File: src/rtl/io_display_scheduler_pkg.sv
// Shared constants for the display scheduler: default hold time, FSM
// encodings and the IO addresses the CPU-side decode uses to reach this block.
package io_display_scheduler_pkg;

  localparam int unsigned ONE_SEC = 100_000_000;

  localparam logic [0:0] SCHED_IDLE = 1'b0;
  localparam logic [0:0] SCHED_SHOW = 1'b1;

  localparam logic [31:0] IO_SEG_ADDR   = 32'hFFFF_0010;
  localparam logic [31:0] IO_BLINK_ADDR = 32'hFFFF_0014;

  // Width needed for a down-counter whose largest load value is hold-1.
  function automatic int unsigned timer_width(input int unsigned hold);
    return (hold > 1) ? $clog2(hold) : 1;
  endfunction

endpackage

File: src/rtl/io_display_scheduler_sync_fifo.sv
// Circular queue of display words with occupancy count, synchronous clear
// and a look-ahead port exposing the entry behind the head.
module io_display_scheduler_sync_fifo #(
  parameter int unsigned DEPTH  = 32,
  parameter int unsigned DATA_W = 24,
  parameter int unsigned CNT_W  = $clog2(DEPTH) + 1
) (
  input  logic              clk,
  input  logic              rst,
  input  logic              clear,
  input  logic              push,
  input  logic [DATA_W-1:0] push_data,
  input  logic              pop,
  output logic [DATA_W-1:0] head_data,
  output logic [DATA_W-1:0] next_data,
  output logic [CNT_W-1:0]  count,
  output logic              full,
  output logic              empty
);

  localparam int unsigned PTR_W = $clog2(DEPTH);

  logic [DATA_W-1:0] mem_q [DEPTH];
  logic [PTR_W-1:0]  head_q, head_d;
  logic [PTR_W-1:0]  tail_q, tail_d;
  logic [CNT_W-1:0]  count_q, count_d;
  logic              push_en, pop_en;

  assign full  = (count_q == CNT_W'(DEPTH));
  assign empty = (count_q == '0);
  assign count = count_q;

  assign push_en = push && !full && !clear;
  assign pop_en  = pop && !empty && !clear;

  assign head_data = mem_q[head_q];
  assign next_data = mem_q[head_q + PTR_W'(1)];

  // Pointers are PTR_W bits wide, so the increments wrap DEPTH-1 -> 0.
  always_comb begin
    head_d  = head_q;
    tail_d  = tail_q;
    count_d = count_q;
    if (clear) begin
      head_d  = '0;
      tail_d  = '0;
      count_d = '0;
    end else begin
      if (push_en) tail_d = tail_q + PTR_W'(1);
      if (pop_en)  head_d = head_q + PTR_W'(1);
      case ({push_en, pop_en})
        2'b10:   count_d = count_q + CNT_W'(1);
        2'b01:   count_d = count_q - CNT_W'(1);
        default: count_d = count_q;
      endcase
    end
  end

  always_ff @(posedge clk) begin
    if (rst) begin
      head_q  <= '0;
      tail_q  <= '0;
      count_q <= '0;
    end else begin
      head_q  <= head_d;
      tail_q  <= tail_d;
      count_q <= count_d;
    end
  end

  always_ff @(posedge clk) begin
    if (push_en) mem_q[tail_q] <= push_data;
  end

endmodule

File: src/rtl/io_display_scheduler.sv
// Shows each queued display word for HOLD_CYCLES cycles, back to back, and
// runs the blink countdown.
//
//   state      | meaning
//   SCHED_IDLE | nothing displayed, seg_out = 0; loads head when queue non-empty
//   SCHED_SHOW | head word on seg_out, hold timer counting down to the pop
module io_display_scheduler
  import io_display_scheduler_pkg::*;
#(
  parameter int unsigned DEPTH       = 32,
  parameter int unsigned DATA_W      = 24,
  parameter int unsigned HOLD_CYCLES = ONE_SEC,
  parameter int unsigned CNT_W       = $clog2(DEPTH) + 1
) (
  input  logic              clk,
  input  logic              rst,
  input  logic              push_valid,
  input  logic [DATA_W-1:0] push_data,
  output logic              push_ready,
  input  logic              flush,
  input  logic              blink_load,
  input  logic [31:0]       blink_cycles,
  output logic [DATA_W-1:0] seg_out,
  output logic              seg_active,
  output logic [CNT_W-1:0]  count,
  output logic              full,
  output logic              empty,
  output logic              blink_out
);

  localparam int unsigned TIMER_W = timer_width(HOLD_CYCLES);
  localparam logic [TIMER_W-1:0] TIMER_RELOAD = TIMER_W'(HOLD_CYCLES - 1);

  logic [0:0]        state_q, state_d;
  logic [DATA_W-1:0] seg_q, seg_d;
  logic [TIMER_W-1:0] timer_q, timer_d;
  logic [31:0]       blink_q, blink_d;
  logic              blink_out_q, blink_out_d;
  logic              push_en, pop;
  logic [DATA_W-1:0] head_data, next_data;

  assign push_ready = !full && !flush;
  assign push_en    = push_valid && push_ready;

  io_display_scheduler_sync_fifo #(
    .DEPTH  (DEPTH),
    .DATA_W (DATA_W),
    .CNT_W  (CNT_W)
  ) u_fifo (
    .clk       (clk),
    .rst       (rst),
    .clear     (flush),
    .push      (push_en),
    .push_data (push_data),
    .pop       (pop),
    .head_data (head_data),
    .next_data (next_data),
    .count     (count),
    .full      (full),
    .empty     (empty)
  );

  // On the pop edge the successor is either the entry behind the head or,
  // if the queue held only the displayed word, a push landing on that edge.
  always_comb begin
    state_d = state_q;
    seg_d   = seg_q;
    timer_d = timer_q;
    pop     = 1'b0;
    if (flush) begin
      state_d = SCHED_IDLE;
      seg_d   = '0;
      timer_d = '0;
    end else begin
      case (state_q)
        SCHED_IDLE: begin
          if (!empty) begin
            seg_d   = head_data;
            timer_d = TIMER_RELOAD;
            state_d = SCHED_SHOW;
          end
        end
        SCHED_SHOW: begin
          if (timer_q == '0) begin
            pop = 1'b1;
            if (count > CNT_W'(1)) begin
              seg_d   = next_data;
              timer_d = TIMER_RELOAD;
            end else if (push_en) begin
              seg_d   = push_data;
              timer_d = TIMER_RELOAD;
            end else begin
              seg_d   = '0;
              timer_d = '0;
              state_d = SCHED_IDLE;
            end
          end else begin
            timer_d = timer_q - TIMER_W'(1);
          end
        end
        default: begin
          state_d = SCHED_IDLE;
          seg_d   = '0;
          timer_d = '0;
        end
      endcase
    end
  end

  always_comb begin
    blink_out_d = (blink_q != '0);
    if (blink_load)           blink_d = blink_cycles;
    else if (blink_q != '0)   blink_d = blink_q - 32'd1;
    else                      blink_d = blink_q;
  end

  always_ff @(posedge clk) begin
    if (rst) begin
      state_q     <= SCHED_IDLE;
      seg_q       <= '0;
      timer_q     <= '0;
      blink_q     <= '0;
      blink_out_q <= 1'b0;
    end else begin
      state_q     <= state_d;
      seg_q       <= seg_d;
      timer_q     <= timer_d;
      blink_q     <= blink_d;
      blink_out_q <= blink_out_d;
    end
  end

  assign seg_out    = seg_q;
  assign seg_active = (state_q == SCHED_SHOW);
  assign blink_out  = blink_out_q;

endmodule

File: config.mk
export PLATFORM = asap7
export DESIGN_NAME = io_display_scheduler
export DESIGN_NICKNAME = d
export VERILOG_FILES = /design/src/rtl/io_display_scheduler_pkg.sv /design/src/rtl/io_display_scheduler_sync_fifo.sv /design/src/rtl/io_display_scheduler.sv
export SDC_FILE = /design/constraint.sdc
export NUM_CORES = 1
export LEC_CHECK = 0
export ABC_AREA = 1
export BUFFER_PORTS_ARGS = -buffer_cell BUFx2_ASAP7_75t_R
export CELL_PAD_IN_SITES_DETAIL_PLACEMENT = 0
export CELL_PAD_IN_SITES_GLOBAL_PLACEMENT = 2
export CORE_MARGIN = 1
export CORE_UTILIZATION = 42
export CORNER = BC
export DETAILED_ROUTE_END_ITERATION = 12
export PLACE_DENSITY_LB_ADDON = 0.1
export RECOVER_POWER = 50
export SYNTH_ARGS = -nofsm -noshare
export SYNTH_HDL_FRONTEND = slang
export SYNTH_HIERARCHICAL = 1
export SYNTH_MINIMUM_KEEP_SIZE = 0
export SYNTH_SLANG_ARGS = --single-unit
export TNS_END_PERCENT = 5
File: constraint.sdc
# times in ps, capacitances in fF
create_clock -name clk -period 400 [get_ports clk]
set_input_delay 40 -clock clk [delete_from_list [all_inputs] [get_ports clk]]
set_output_delay 40 -clock clk [all_outputs]
set_load 0.5 [all_outputs]
File: asap7_excerpts/config.mk
# Some lines of asap7/config.mk
# A value set with ?= is a default, which the design's own settings replace.
export DONT_USE_CELLS          = *x1p*_ASAP7* *xp*_ASAP7*
export DONT_USE_CELLS          += SDF* ICG*
export MIN_ROUTING_LAYER       ?= M2
export MIN_CLK_ROUTING_LAYER   ?= M4
export MAX_ROUTING_LAYER       ?= M7
File: asap7_excerpts/tech.lef
# Some lines of asap7/lef/asap7_tech_1x_201209.lef
LAYER M2
  TYPE ROUTING ;
  DIRECTION HORIZONTAL ;
  WIDTH 0.018 ;
  PITCH 0.045 0.036 ;
END M2
LAYER M3
  TYPE ROUTING ;
  DIRECTION VERTICAL ;
  PITCH 0.036 ;
  WIDTH 0.018 ;
END M3
LAYER M4
  TYPE ROUTING ;
  DIRECTION HORIZONTAL ;
  PITCH 0.048 ;
  WIDTH 0.024 ;
END M4
LAYER M5
  TYPE ROUTING ;
  DIRECTION VERTICAL ;
  PITCH 0.048 ;
  WIDTH 0.024 ;
END M5
LAYER M6
  TYPE ROUTING ;
  DIRECTION HORIZONTAL ;
  PITCH 0.064 ;
  WIDTH 0.032 ;
END M6
LAYER M7
  TYPE ROUTING ;
  DIRECTION VERTICAL ;
  PITCH 0.064 ;
  WIDTH 0.032 ;
  TYPE ROUTING ;
  DIRECTION VERTICAL ;
END M7
# Some lines of asap7/lef/asap7sc7p5t_28_R_1x_220121a.lef
SITE asap7sc7p5t
  CLASS CORE ;
  SIZE 0.054 BY 0.270 ;
END asap7sc7p5t
File: asap7_excerpts/setRC.tcl
# Some lines of asap7/setRC.tcl
# kohm/um and fF/um, for estimates until the routed wires are extracted.
set_layer_rc -layer M2 -resistance 4.62311E-02 -capacitance 1.84542E-01
set_layer_rc -layer M3 -resistance 3.63251E-02 -capacitance 1.53955E-01
set_layer_rc -layer M4 -resistance 2.03083E-02 -capacitance 1.89434E-01
set_layer_rc -layer M5 -resistance 1.93005E-02 -capacitance 1.71593E-01
set_layer_rc -layer M6 -resistance 1.18619E-02 -capacitance 1.76146E-01
set_layer_rc -layer M7 -resistance 1.25311E-02 -capacitance 1.47030E-01
set_wire_rc -signal -resistance 3.23151E-02 -capacitance 1.73323E-01
set_wire_rc -clock -resistance 5.13971E-02 -capacitance 1.44549E-01
File: asap7_excerpts/cells.lib
/* Excerpt of the cell library that the flow read, with its values unchanged. It holds, for a
   selection of cell families, the type with the most instances after synthesis of run 1. Some cells
   of the worst setup path after layout of run 1 are included. Delay tables are given for some arcs
   of that path, cut to the rows and columns near its slews and loads. Where several tables fit an
   arc's edges, the slowest sets its delay; tables that set no delay on this path are left out.
   Units and nominal conditions, the same in each file, are given once. Everything else is left out.
   */
/* asap7/lib/NLDM/asap7sc7p5t_AO_RVT_FF_nldm_211120.lib.gz */
library (asap7sc7p5t_AO_RVT_FF_nldm_211120) {
  delay_model : table_lookup;
  capacitive_load_unit (1,ff);
  leakage_power_unit : "1pW";
  time_unit : "1ps";
  voltage_unit : "1V";
  nom_temperature : 0;
  nom_voltage : 0.77;
  operating_conditions (PVT_0P77V_0C) {
    process : 1;
    temperature : 0;
    voltage : 0.77;
  }
  lu_table_template (delay_template_7x7_x1) {
    variable_1 : input_net_transition;
    variable_2 : total_output_net_capacitance;
  }
  cell (AO21x1_ASAP7_75t_R) {
    area : 0.08748;
    leakage_power () {
      value : 82.0151;
    }
    pin (Y) {
      direction : output;
      function : "(A1 * A2) + (B)";
      timing () {
        related_pin : "A2";
        timing_sense : positive_unate;
        timing_type : combinational;
        cell_rise (delay_template_7x7_x1) {
          index_1 ("20, 40");
          index_2 ("0.72, 1.44, 2.88");
          values ( \
            "15.9433, 18.2661, 22.3658", \
            "18.6427, 20.9522, 25.113" \
          );
        }
      }
    }
    pin (A1) {
      direction : input;
      capacitance : 0.620008;
    }
    pin (A2) {
      direction : input;
      capacitance : 0.634173;
    }
    pin (B) {
      direction : input;
      capacitance : 0.634463;
    }
  }
}
/* asap7/lib/NLDM/asap7sc7p5t_INVBUF_RVT_FF_nldm_220122.lib.gz */
library (asap7sc7p5t_INVBUF_RVT_FF_nldm_211120) {
  lu_table_template (delay_template_7x7_x1) {
    variable_1 : input_net_transition;
    variable_2 : total_output_net_capacitance;
  }
  cell (BUFx6f_ASAP7_75t_R) {
    area : 0.1458;
    pin (Y) {
      direction : output;
      function : "A";
      timing () {
        related_pin : "A";
        timing_sense : positive_unate;
        timing_type : combinational;
        cell_fall (delay_template_7x7_x1) {
          index_1 ("5, 10, 20, 40, 80");
          index_2 ("11.52, 23.04, 46.08, 92.16");
          values ( \
            "16.0337, 20.8956, 30.1405, 48.369", \
            "17.745, 22.5971, 31.841, 50.0699", \
            "20.795, 25.6444, 34.9128, 53.1437", \
            "25.426, 30.38, 39.6808, 57.9089", \
            "31.9833, 37.1106, 46.4456, 64.7215" \
          );
        }
      }
    }
    pin (A) {
      direction : input;
      capacitance : 1.33316;
    }
  }
  cell (INVx1_ASAP7_75t_R) {
    area : 0.04374;
    leakage_power () {
      value : 32.6162;
    }
    pin (Y) {
      direction : output;
      function : "!A";
    }
    pin (A) {
      direction : input;
      capacitance : 0.683716;
    }
  }
}
/* asap7/lib/NLDM/asap7sc7p5t_OA_RVT_FF_nldm_211120.lib.gz */
library (asap7sc7p5t_OA_RVT_FF_nldm_211120) {
  lu_table_template (delay_template_7x7_x1) {
    variable_1 : input_net_transition;
    variable_2 : total_output_net_capacitance;
  }
  cell (OAI21x1_ASAP7_75t_R) {
    area : 0.11664;
    pin (Y) {
      direction : output;
      function : "(!A1 * !A2) + (!B)";
      timing () {
        related_pin : "B";
        timing_sense : negative_unate;
        timing_type : combinational;
        when : "(!A1 * A2)";
        cell_rise (delay_template_7x7_x1) {
          index_1 ("5, 10, 20");
          index_2 ("0.72, 1.44");
          values ( \
            "4.5153, 5.54415", \
            "5.77036, 7.0775", \
            "7.50921, 9.28714" \
          );
        }
      }
    }
    pin (A1) {
      direction : input;
      capacitance : 1.23921;
    }
    pin (A2) {
      direction : input;
      capacitance : 1.07892;
    }
    pin (B) {
      direction : input;
      capacitance : 1.37889;
    }
  }
}
/* asap7/lib/NLDM/asap7sc7p5t_SIMPLE_RVT_FF_nldm_211120.lib.gz */
library (asap7sc7p5t_SIMPLE_RVT_FF_nldm_250407) {
  lu_table_template (delay_template_7x7) {
    variable_1 : input_net_transition;
    variable_2 : total_output_net_capacitance;
  }
  cell (AND2x2_ASAP7_75t_R) {
    area : 0.08748;
    pin (Y) {
      direction : output;
      function : "(A * B)";
      timing () {
        related_pin : "B";
        timing_sense : positive_unate;
        timing_type : combinational;
        cell_rise (delay_template_7x7) {
          index_1 ("5, 10, 20");
          index_2 ("1.44, 2.88");
          values ( \
            "14.5526, 17.064", \
            "16.0074, 18.5079", \
            "18.674, 21.1732" \
          );
        }
      }
    }
    pin (A) {
      direction : input;
      capacitance : 0.565527;
    }
    pin (B) {
      direction : input;
      capacitance : 0.577011;
    }
  }
  cell (AND3x1_ASAP7_75t_R) {
    area : 0.08748;
    cell_leakage_power : 64.4823;
    leakage_power () {
      value : 64.4823;
    }
    pin (Y) {
      direction : output;
      function : "(A * B * C)";
    }
    pin (A) {
      direction : input;
      capacitance : 0.653322;
    }
    pin (B) {
      direction : input;
      capacitance : 0.612447;
    }
    pin (C) {
      direction : input;
      capacitance : 0.645417;
    }
  }
}
/* asap7/lib/NLDM/asap7sc7p5t_SEQ_RVT_FF_nldm_220123.lib */
library (asap7sc7p5t_SEQ_RVT_FF_nldm_220123) {
  lu_table_template (delay_template_7x7) {
    variable_1 : input_net_transition;
    variable_2 : total_output_net_capacitance;
  }
  cell (DFFHQNx1_ASAP7_75t_R) {
    area : 0.2916;
    leakage_power () {
      value : 150.698;
    }
    pin (QN) {
      direction : output;
      function : "IQN";
    }
    pin (CLK) {
      direction : input;
      capacitance : 0.52201;
    }
    pin (D) {
      direction : input;
      capacitance : 0.62135;
    }
    ff (IQN,IQNN) {
      clocked_on : "CLK";
      next_state : "!D";
    }
  }
  cell (DFFHQNx3_ASAP7_75t_R) {
    area : 0.32076;
    pin (QN) {
      direction : output;
      function : "IQN";
      timing () {
        related_pin : "CLK";
        timing_sense : non_unate;
        timing_type : rising_edge;
        cell_rise (delay_template_7x7) {
          index_1 ("10, 20");
          index_2 ("11.52, 23.04, 46.08");
          values ( \
            "61.963, 74.8515, 97.1546", \
            "64.5615, 77.4797, 99.7151" \
          );
        }
      }
    }
    pin (CLK) {
      direction : input;
      capacitance : 0.522174;
    }
    pin (D) {
      direction : input;
      capacitance : 0.621641;
    }
    ff (IQN,IQNN) {
      clocked_on : "CLK";
      next_state : "!D";
    }
  }
}
### Cells and area after synthesis of run 1, for the excerpt's cell types

Instances and area:

| library cell | number | area (um^2) |
|---|---|---|
| AO21x1 | 1235 | 108.038 |
| DFFHQNx1 | 874 | 254.858 |
| INVx1 | 804 | 35.167 |
| AND3x1 | 784 | 68.584 |
| OAI21x1 | 218 | 25.428 |
| AND2x2 | 64 | 5.599 |
| BUFx6f | 28 | 4.082 |
| other types (35) | 2420 | 247.291 |
| total | 6427 | 749.048 |

### Slew, load and delay along the final worst setup path of run 1

Extracted parasitics: loads include the wires, and delays are computed at the effective capacitance, not at the whole load.

| launch | value |
|---|---|
| kind | register to register |
| launch clock arrival | 83.9 ps |

Arc by arc:

| library cell | timing arc | edge in and out | wire delay to the input (ps) | input transition (ps) | fanout | load capacitance (fF) | arc delay (ps) |
|---|---|---|---|---|---|---|---|
| DFFHQNx3 | CLK -> QN | rise -> rise | 0.0 | 13.4 | 7 | 12.05 | 61.0 |
| INVx3 | A -> Y | rise -> fall | 7.4 | 47.8 | 2 | 2.27 | 9.5 |
| BUFx6f | A -> Y | fall -> fall | 0.2 | 12.8 | 10 | 15.56 | 18.0 |
| BUFx6f | A -> Y | fall -> fall | 3.2 | 21.1 | 67 | 69.60 | 19.5 |
| OA21x2 | A1 -> Y | fall -> fall | 87.9 | 277.1 | 1 | 1.52 | 45.2 |
| OAI21x1 | B -> Y | fall -> rise | 0.1 | 13.3 | 1 | 0.72 | 6.3 |
| AO21x1 | A2 -> Y | rise -> rise | 0.1 | 20.0 | 1 | 1.15 | 17.3 |
| AND3x1 | B -> Y | rise -> rise | 0.2 | 10.5 | 1 | 3.00 | 24.8 |
| OR2x2 | A -> Y | rise -> rise | 1.1 | 24.6 | 1 | 0.68 | 18.5 |
| AO21x1 | A1 -> Y | rise -> rise | 0.0 | 6.1 | 1 | 1.65 | 15.3 |
| AND2x2 | B -> Y | rise -> rise | 0.3 | 13.9 | 1 | 0.66 | 15.7 |
| AO21x1 | B -> Y | rise -> rise | 0.0 | 7.5 | 1 | 1.12 | 12.3 |
| NAND2x1 | B -> Y | rise -> fall | 0.0 | 11.2 | 1 | 1.33 | 7.9 |
| AOI21x1 | A1 -> Y | fall -> rise | 0.1 | 20.0 | 1 | 0.67 | 9.3 |

| at the end point | value |
|---|---|
| data arrival time | 465.1 ps |
| data required time | 466.4 ps |
| slack | 1.3 ps |

==> impl_metrics.csv, run 1 <==
group,metric,value,unit
power,clk_network_pwr_share,41.3,%
yosys,post_synthesis_sequential_area_ratio,34.02,%
power,p_sw_share,24.94,%
yosys,ys_types,42,
run_status,outcome,"finished clean",
global_route,grt_pass1_wl,36.01,mm
drt,drcViolationCount,0,
worst_setup_path,critical_path_buf_inv_count,3,
yosys,synth_ff_type,"DFFHQNx1",
global_route,number_of_global_route_vias_before_repair,50420,
sta,rsz0062_at_grt,"no",
floorplanning,floorplan.core_area,1776,um^2
floorplanning,die-width,44.23,um
cts,cts_num_sinks,874,
floorplanning,total_die_area,1956,um^2
cts,cts_tree,"done",
yosys,syn-num-nets,6489,
run,max_cap_viol_count,0,
hold_path,holdPathStages,2,
sta,final.min_clock_period,398.7,ps
power,power.total,7.118,mW
yosys,postSynthRegisterBits,874,
power,share_seq_of_total_power,47.8,%
drt,route.final.wire_length,26.36,mm
cts,clock_tree.buffer_depth,3,
worst_setup_path,worst_path_max_delay_cell,"DFFHQNx3",
layout,final_util,43.69,%
sta,slew_headroom,10.53,%
drt,iteration_0_drc_markers,1170,
hold_path,min_from,"push_data[5]",
worst_setup_path,worst_setup_path_start_kind,"flop",
worst_setup_path,cp_data_required_time,466,ps
floorplanning,boundaryPins,96,
sta,layout_setup_ws,1.311,ps
drt,dr.pass1.iters,4,
sta,setup_total_negative_slack,0,ps
drt,dr_total_vias,60870,
worst_setup_path,count_of_cell_instances_traversed_by_the_critical_path,13,
sta,timing_hold_violations_final,0,
sta,fin_crit_sh,99.67,%
place,portBuffers,95,
drt,routed_m4_length,2.856,mm
worst_setup_path,critPathCaptureType,"flop",
worst_setup_path,critPathKind,"flop to flop",
layout,post_route_cells_drive_above_1_share,22.15,%
worst_setup_path,cp_common_cell,"AO21x1",
floorplanning,floorplan.initialDensity,42.17,%
yosys,netlist_area,749.0,um^2
cts,cts_resized,0,
yosys,syn_area_per_cell,0.1165,um^2
place,dp_cells,6549,
floorplanning,rows,156,
power,cellPowerDensity,9172,nW/um^2
sta,timing.final.max_slew_violations,0,
power,netSwitchingPower,1.776,mW
drt,antenna_violating_nets_post_route,0,
worst_setup_path,worst_ep_arrival_time,465,ps
worst_setup_path,rr_worst_depth,13,
cts,clock_latency,91,ps
place,detailedPlace.worstSlack,26.58,ps
power,power.internal,5.342,mW
cts,clkTransAtPathRegs,14,ps
layout,area_growth,3.609,%
worst_setup_path,worstPathMaxFanout,67,
yosys,netlist_instances,6427,
power,power.leakage,581.9,nW
cts,buffer_type_at_the_clock_tree_root,"BUFx8",
layout,finalNetCount,6408,
drt,m3RoutedLength,12.36,mm
sta,worst_pin_slew,286.3,ps
yosys,async_flop_share,0,%
drt,wl_per_cell,3.891,um
worst_setup_path,critPathMaxStageDelay,61,ps
cts,tritoncts.num_buffers,51,
floorplanning,die_h,44.23,um
sta,fin_worst_skew,13.22,ps
layout,antennaDiodeCount,0,
worst_setup_path,worst_path_dominant_cell_family,"compound AO/OA/AOI/OAI gates",
worst_setup_path,crit_chain,"INVx3 > BUFx6f > BUFx6f > OA21x2 > OAI21x1 > AO21x1 > AND3x1 > OR2x2 > AO21x1 > AND2x2 > AO21x1 > NAND2x1 > AOI21x1",
sta,fmax,2508,MHz
layout,layout.cells.non_filler,6775,
sta,report.final.setup_viol,0,
global_route,grt_max_degree,72,
yosys,yosysWarnings,33,
cts,cts.htree.levels,2,
global_route,grt_util_all_layers,15.50,%
power,combinationalPowerShare,10.9,%
place,place_congestion,0.5959,
worst_setup_path,setup.reg_to_reg.worst_slack,1,ps
drt,avgViaCountPerCell,8.984,
place,post-dp-hpwl,16.19,mm
global_route,grt-ovfl-total,0,
power,worst_ir_drop_vdd,0.005081,V
hold_path,holdCritPathClass,"input pin to flop",
drt,wl_m2,10.79,mm
-- layout make-up --
type | instances | area, um^2
Fill cell | 9298 | 1000
Multi-Input combinational cell | 4127 | 407.6
Sequential cell | 874 | 254.9
Timing Repair Buffer | 476 | 42.37
Inverter | 816 | 35.98
Clock buffer | 84 | 22.91
Tap cell | 391 | 11.40
Clock inverter | 7 | 0.8456
-- power groups by stage --
| stage | logic (mW) | registers, mW | clock network (mW) |
|---|---|---|---|
| floorplan | 0.635 | 3.51 | 0 |
| global placement | 0.747 | 3.51 | 0 |
| detailed placement | 0.747 | 3.51 | 0 |
| CTS | 0.780 | 3.40 | 2.95 |
| global route | 0.809 | 3.40 | 3.04 |
| finish | 0.778 | 3.40 | 2.94 |
-- worst paths after layout --
check	end
worst max-delay path	seg_out[12]
worst min-delay path	u_fifo/mem_q[26][5]
worst max register to register	seg_out[12]
worst min register to register	u_fifo/mem_q[17][8]
-- sequential cells by signal (all words and copies together) (netlist names), named ones only --
name / flops
blink_out: 1
blink_q: 32
seg_active: 1
seg_out: 24
timer_q: 27
u_fifo/count: 6
u_fifo/head_q: 5
u_fifo/mem_q: 768
u_fifo/tail_q: 5
-- Yosys cell counts (all sizes together) (64+ instances only) --
library cell | n | share of area [%]
AOI21 | 93 | 1.4
AND3 | 791 | 9.3
INV | 816 | 4.8
AO21 | 1370 | 16
OA21 | 493 | 6.7
BUF | 610 | 6.7
AO22 | 244 | 4.3
OAI21 | 218 | 3.4
NOR2 | 150 | 1.8
DFFHQN | 874 | 34
NAND2 | 402 | 4.9
AND2 | 64 | 0.75
-- layout by cell type (no fill, tap or decap), types with 8 or more instances in the layout --
cell,n
AO21x1,1235
DFFHQNx1,871
INVx1,804
AND3x1,783
OA21x2,493
NAND2x1,387
BUFx2,275
AO22x1,244
OAI21x1,218
NOR2x1,138
AO21x2,135
BUFx3,126
AOI21x1,93
BUFx6f,80
AND2x2,62
BUFx16f,48
OAI22x1,38
AOI22x1,37
OA211x2,35
AO221x1,30
AO32x1,27
OR2x2,25
XOR2x2,24
AOI211x1,19
XNOR2x2,19
NAND3x1,15
NAND2x2,15
BUFx12,14
AND4x1,13
NOR2x2,12
INVx3,9
NOR3x1,8
-- per-stage QoR --
step                instance area (um^2)  hold WS (ps)
finish                             776.1         10.68
global route                       776.1         4.215
CTS                                778.0        0.8866
detailed placement                 744.7         46.17
global placement                   744.7         46.12
floorplan                          749.0         43.07
-- routing by layer --
metal	GRT usage (%)	part of all wire [%]	up-vias
M2	38.66	41	34780
M3	30.93	47	4167
M5	1.583	1.4	2
M6	0	0.0038	0
M7	0	0	-
M1	-	-	21680
M4	4.266	11	246
-- what timing repair did --
action,in CTS,in global routing
endpoints found under the hold margin,63,0
setup buffers,0,4
hold buffers,131,0
setup endpoints to repair,0,3
-- cells by family after synthesis --
kind of cell | share of synthesized area [%]
DFF | 34.02
AOI/OAI and AO/OA | 35.67
and+or+nand+nor | 17.86
buffers and inverters | 11.49
xor gates and xnor gates | 0.9207
adders and majority gates | 0.02725
Note: power is estimated with default switching activity, not from simulation.
==> run 2, diff against run 1 <==
--- a/config.mk
+++ b/config.mk
@@ -15,6 +15,7 @@
 export DETAILED_ROUTE_END_ITERATION = 12
 export PLACE_DENSITY_LB_ADDON = 0.1
 export RECOVER_POWER = 50
+export SETUP_SLACK_MARGIN = 50.0
 export SYNTH_ARGS = -nofsm -noshare
 export SYNTH_HDL_FRONTEND = slang
 export SYNTH_HIERARCHICAL = 1
==> impl_metrics.csv, run 2 (synthesized netlist as in run 1, its figures left out) <==
group,metric,value,unit
run_status,outcome,"finished clean",
sta,timing_hold_violations_final,0,
worst_setup_path,crit_chain,"NAND2x2 > INVx1 > NAND2x1 > NOR2x1 > NOR2x1 > AND2x2 > AND2x2 > OAI21x1 > NOR2x1 > AND3x4 > NAND2x1 > BUFx3 > NAND2x1 > OA21x2",
global_route,grt-ovfl-total,0,
hold_path,min_from,"push_data[5]",
worst_setup_path,cp_data_required_time,472,ps
worst_setup_path,critical_path_buf_inv_count,2,
sta,fmax,2694,MHz
drt,route.final.wire_length,26.50,mm
worst_setup_path,worst_ep_arrival_time,444,ps
drt,iteration_0_drc_markers,1145,
layout,final_util,43.82,%
cts,cts_tree,"done",
sta,report.final.setup_viol,0,
floorplanning,floorplan.core_area,1776,um^2
cts,cts_num_sinks,874,
drt,drcViolationCount,0,
floorplanning,floorplan.initialDensity,42.17,%
global_route,globalRoutem2Util,38.72,%
global_route,grt_util_all_layers,15.55,%
layout,area_growth,3.910,%
layout,final_design_area_no_fill,778.3,um^2
place,place_congestion,0.5959,
worst_setup_path,critPathCaptureType,"flop",
layout,antennaDiodeCount,0,
sta,layout_setup_ws,28.82,ps
layout,finalNetCount,6426,
cts,cts.htree.levels,2,
floorplanning,die-width,44.23,um
cts,clkTransAtPathRegs,15,ps
sta,timing.final.max_slew_violations,0,
worst_setup_path,critPathMaxStageDelay,53,ps
cts,clock_latency,91,ps
sta,rsz0062_at_grt,"yes",
layout,top_register,"u_fifo/mem_q",
global_route,groute.layer.m3.usage,30.98,%
floorplanning,die_h,44.23,um
global_route,number_of_global_route_vias_before_repair,50480,
layout,post_route_cells_drive_above_1_share,22.34,%
place,detailedPlace.worstSlack,26.58,ps
drt,dr_total_vias,60790,
worst_setup_path,worst_setup_path_start_kind,"flop",
cts,tritoncts.num_buffers,51,
place,placed_area,744.7,um^2
sta,setup_total_negative_slack,0,ps
global_route,grt_pass1_wl,36.10,mm
global_route,globalRoute.busiestLayer,"M2",
sta,slew_headroom,12.78,%
cts,clock_tree.buffer_depth,3,
drt,antenna_violating_nets_post_route,0,
sta,fin_worst_skew,13.07,ps
floorplanning,rows,156,
power,power.total,7.121,mW
worst_setup_path,critPathKind,"flop to flop",
drt,avgViaCountPerCell,8.949,
worst_setup_path,worst_path_dominant_cell_family,"simple AND/OR/NAND/NOR gates",
global_route,grt_use_m4,4.334,%
layout,largest_register_ffs,768,
sta,worst_pin_slew,279.1,ps
power,power.leakage,585.8,nW
floorplanning,total_die_area,1956,um^2
drt,wl_per_cell,3.900,um
sta,fin_crit_sh,92.79,%
layout,commonest_non_fill_non_tap_cell_in_the_layout,"AO21x1",
sta,final.min_clock_period,371.2,ps
layout,nFillCells,9312,
layout,final_cell_mix,"AO21x1 (1,233), DFFHQNx1 (870), INVx1 (802), AND3x1 (784), OA21x2 (493)",
global_route,grt_max_degree,72,
place,post-dp-hpwl,16.19,mm
floorplanning,boundaryPins,96,
worst_setup_path,worst_path_max_delay_cell,"DFFHQNx1",
worst_setup_path,worstSetupStartpoint,"u_fifo/count[1]",
power,cellPowerDensity,9149,nW/um^2
worst_setup_path,crit-reg2reg-launch,"u_fifo/count[1]",
place,portBuffers,95,
worst_setup_path,worstPathMaxFanout,12,
hold_path,holdCritPathClass,"input pin to flop",
run,max_cap_viol_count,0,
cts,buffer_type_at_the_clock_tree_root,"BUFx8",
drt,dr.pass1.iters,4,
layout,reg_top3,"u_fifo/mem_q (768), blink_q (32), timer_q (27)",
power,worst_ir_drop_vdd,0.005063,V
## run 2: worst paths after layout
check	cells past startpoint	endpoint	slack, ps
worst max-delay path	14	u_fifo/mem_q[26][4]	29
worst min-delay path	2	u_fifo/mem_q[26][5]	11
worst max register to register	14	u_fifo/mem_q[26][4]	29
worst min register to register	1	u_fifo/tail_q[2]	47
## run 2: what timing repair did
item / CTS / global route
hold endpoints to repair: 63 / 0
endpoints found under the setup margin: 162 / 401
gates cloned: 1 / 2
resized for setup: 2 / 16
pin swaps: 2 / 21
hold buffers: 131 / 0
setup buffers: 2 / 17
## run 2: power by group
part / switching, mW / internal [mW]
clock network: 1.31 / 1.63
registers: 0.0327 / 3.37
logic: 0.436 / 0.344
## run 2: worst register-to-register path, stage by stage (launching register included)
cell	delay [ps]
DFFHQNx1	53
NAND2x2	15
INVx1	9
NAND2x1	17
NOR2x1	15
NOR2x1	11
AND2x2	19
AND2x2	19
OAI21x1	19
NOR2x1	28
AND3x4	39
NAND2x1	44
BUFx3	42
NAND2x1	16
OA21x2	17
## run 2: metal layers
metal  share of wire [%]  wire (um)
M2                    41      10790
M6                     0          0
M4                    11       2913
M3                    47      12400
M5                   1.5        390
M7                     0          0
## run 2: area by class of cell
| class | instances | area, um^2 | area share (%) |
|---|---|---|---|
| Tap cell | 391 | 11.40 | 1.465 |
| Timing Repair Buffer | 492 | 44.53 | 5.721 |
| Clock inverter | 7 | 0.8456 | 0.1086 |
| Clock buffer | 84 | 22.91 | 2.943 |
| Inverter | 816 | 36.06 | 4.632 |
| Multi-Input combinational cell | 4129 | 407.7 | 52.38 |
| Sequential cell | 874 | 254.9 | 32.76 |
## run 2: stage by stage
step | hold slack (ps) | std cells
floorplan | 43.07 | 6427
global placement | 46.12 | 6549
detailed placement | 46.17 | 6549
CTS | 0.8866 | 6774
global route | 4.215 | 6793
finish | 11.16 | 6793
==> run 3, diff against run 2 <==
--- a/config.mk
+++ b/config.mk
@@ -9,13 +9,14 @@
 export BUFFER_PORTS_ARGS = -buffer_cell BUFx2_ASAP7_75t_R
 export CELL_PAD_IN_SITES_DETAIL_PLACEMENT = 0
 export CELL_PAD_IN_SITES_GLOBAL_PLACEMENT = 2
+export CORE_ASPECT_RATIO = 1.25
 export CORE_MARGIN = 1
-export CORE_UTILIZATION = 42
+export CORE_UTILIZATION = 38
 export CORNER = BC
 export DETAILED_ROUTE_END_ITERATION = 12
 export PLACE_DENSITY_LB_ADDON = 0.1
 export RECOVER_POWER = 50
-export SETUP_SLACK_MARGIN = 50.0
+export SETUP_SLACK_MARGIN = 40.0
 export SYNTH_ARGS = -nofsm -noshare
 export SYNTH_HDL_FRONTEND = slang
 export SYNTH_HIERARCHICAL = 1
==> constraint.sdc (replaced) <==
# times in ps, capacitances in fF
create_clock -name clk -period 300 [get_ports clk]
set_input_delay 30 -clock clk [delete_from_list [all_inputs] [get_ports clk]]
set_output_delay 30 -clock clk [all_outputs]
set_load 0.5 [all_outputs]
==> impl_metrics.csv, run 3 (synthesized netlist as in run 1, its figures left out) <==
group,metric,value,unit
cts,cts_num_sinks,874,
layout,nFillCells,10220,
power,netSwitchingPower,2.365,mW
place,portBuffers,95,
sta,timing_hold_violations_final,0,
drt,dr_total_vias,63090,
floorplanning,die_h,51.64,um
place,placed_area,783.7,um^2
worst_setup_path,rr_worst_depth,12,
power,power.leakage,710.0,nW
sta,report.final.setup_viol,68,
place,detailedPlace.worstSlack,-5.192,ps
layout,commonest_non_fill_non_tap_cell_in_the_layout,"AO21x1",
sta,worst_hold_slack,16.40,ps
sta,rsz0062_at_grt,"yes",
drt,antenna_violating_nets_post_route,0,
global_route,grt_util_all_layers,14.52,%
floorplanning,die-width,41.71,um
worst_setup_path,cp_data_required_time,368,ps
cts,clkTransAtPathRegs,13,ps
layout,antennaDiodeCount,0,
worst_setup_path,count_of_cell_instances_traversed_by_the_critical_path,12,
worst_setup_path,worst_path_dominant_cell_family,"compound AO/OA/AOI/OAI gates",
layout,finalNetCount,6854,
global_route,number_of_global_route_vias_before_repair,53080,
worst_setup_path,crit-reg2reg-capture,"seg_out[20]",
power,share_seq_of_total_power,45.9,%
worst_setup_path,critPathCaptureType,"flop",
power,clk_network_pwr_share,42.7,%
power,worst_ir_drop_vdd,0.007306,V
drt,wl_per_cell,3.794,um
cts,cts_tree,"done",
global_route,grt_pass1_wl,37.28,mm
cts,tritoncts.num_buffers,49,
drt,drcViolationCount,0,
global_route,grt_max_degree,60,
place,place_congestion,0.5885,
layout,top_register,"u_fifo/mem_q",
layout,post_route_cells_drive_above_1_share,28.50,%
power,combinationalPowerShare,11.5,%
worst_setup_path,worst_setup_path_start_kind,"flop",
run_status,failed_checks,"negative setup slack",
power,power.total,9.869,mW
power,cellPowerDensity,11560,nW/um^2
cts,buffer_type_at_the_clock_tree_root,"BUFx16f",
worst_setup_path,critPathKind,"flop to flop",
sta,final.min_clock_period,307.3,ps
drt,routed_m4_length,2.210,mm
sta,fin_crit_sh,102.4,%
worst_setup_path,critPathMaxStageDelay,55,ps
worst_setup_path,worstPathMaxFanout,34,
layout,area_growth,13.96,%
layout,final_cell_mix,"AO21x1 (1,234), DFFHQNx1 (868), INVx1 (797), AND3x1 (783), OA21x2 (493)",
worst_setup_path,crit_chain,"BUFx12f > BUFx10 > AO21x1 > AO21x1 > AO21x1 > AND3x1 > OR2x2 > AO21x1 > AND2x2 > AO21x1 > NAND2x1 > AOI21x1",
layout,reg_top3,"u_fifo/mem_q (768), blink_q (32), timer_q (27)",
floorplanning,total_die_area,2154,um^2
floorplanning,rows,183,
floorplanning,floorplan.core_area,1958,um^2
layout,layout.cells.non_filler,7287,
sta,fin_worst_skew,10.59,ps
cts,cts.htree.levels,2,
drt,avgViaCountPerCell,8.658,
cts,clock_tree.buffer_depth,3,
sta,fmax,3254,MHz
place,dp_cells,6916,
worst_setup_path,setup.reg_to_reg.worst_slack,-7,ps
place,post-dp-hpwl,17.87,mm
drt,wl_m2,10.95,mm
worst_setup_path,worst_ep_arrival_time,376,ps
drt,iteration_0_drc_markers,1226,
layout,final_util,43.59,%
drt,route.final.wire_length,27.65,mm
layout,final_design_area_no_fill,853.6,um^2
sta,setup_total_negative_slack,-124.5,ps
power,power.internal,7.504,mW
cts,clock_latency,79,ps
floorplanning,boundaryPins,96,
sta,timing.final.max_slew_violations,0,
layout,largest_register_ffs,768,
sta,worst_pin_slew,186.9,ps
sta,layout_setup_ws,-7.341,ps
worst_setup_path,critical_path_buf_inv_count,2,
drt,dr.pass1.iters,5,
floorplanning,floorplan.initialDensity,38.25,%
worst_setup_path,worst_path_max_delay_cell,"DFFHQNx3",
run,max_cap_viol_count,0,
global_route,grt-ovfl-total,0,
hold_path,holdCritPathClass,"input pin to flop",
run_status,outcome,"complete, but fails checks",
sta,slew_headroom,41.59,%
worst_setup_path,crit_end,"seg_out[20]",
power,p_sw_share,23.96,%
worst_setup_path,cp_common_cell,"AO21x1",
drt,m3RoutedLength,14.05,mm
run 3: power groups by stage:
| stage | clock (mW) | combinational (mW) | sequential, mW |
|---|---|---|---|
| 3_5_place_dp | 0 | 1.06 | 4.68 |
| 6_report | 4.21 | 1.13 | 4.53 |
| 4_1_cts | 4.23 | 1.12 | 4.53 |
| 3_3_place_gp | 0 | 1.06 | 4.68 |
| 5_1_grt | 4.35 | 1.17 | 4.52 |
| 2_1_floorplan | 0 | 0.852 | 4.68 |
run 3: layout make-up:
class / instances / area [um^2] / share of cell area, %
clock buffers: 85 / 25.76 / 3.018
repair inverters: 2 / 0.1750 / 0.02050
inverters: 816 / 36.29 / 4.251
clock inverters: 3 / 0.2479 / 0.02904
well taps: 458 / 13.36 / 1.565
flip-flops and latches: 874 / 255.0 / 29.87
repair buffers: 920 / 110.4 / 12.94
multi-input cells: 4129 / 412.4 / 48.31
run 3: layer usage:
metal  GRT usage, %  vias up  part of all wire, %
M3            31.72     3675                   51
M6                0        0                    0
M7                0        -                    0
M5            1.585        0                  1.5
M1                -    22570                    -
M2            33.96    36580                   40
M4            2.656      274                  8.0
run 3: timing repair:
action / 4_1_cts / 5_1_grt
hold buffers: 159 / 0
setup buffers: 44 / 48
pin swaps: 263 / 235
endpoints found under the setup margin: 802 / 827
cloned: 15 / 17
gates resized for setup: 264 / 73
endpoints found under the hold margin: 137 / 0
run 3: worst reg2reg max path: cells and delay by family (launching register included):
family	cells	stage delay [ps]
AOI/OAI and AO/OA	6	142
and+or+nand+nor	4	56
DFF	1	55
buffers and inverters	2	48
run 3: how the worst min path moves through the flow:
stage,depth (start not counted),end,from
5_1_grt,4,u_fifo/mem_q[16][19],push_data[19]
4_1_cts,4,blink_q[23],blink_load
6_report,7,seg_out[12],push_data[12]
2_1_floorplan,2,blink_q[29],blink_cycles[29]
3_5_place_dp,2,u_fifo/mem_q[1][15],u_fifo/mem_q[1][15]
3_3_place_gp,2,u_fifo/mem_q[25][20],u_fifo/mem_q[25][20]
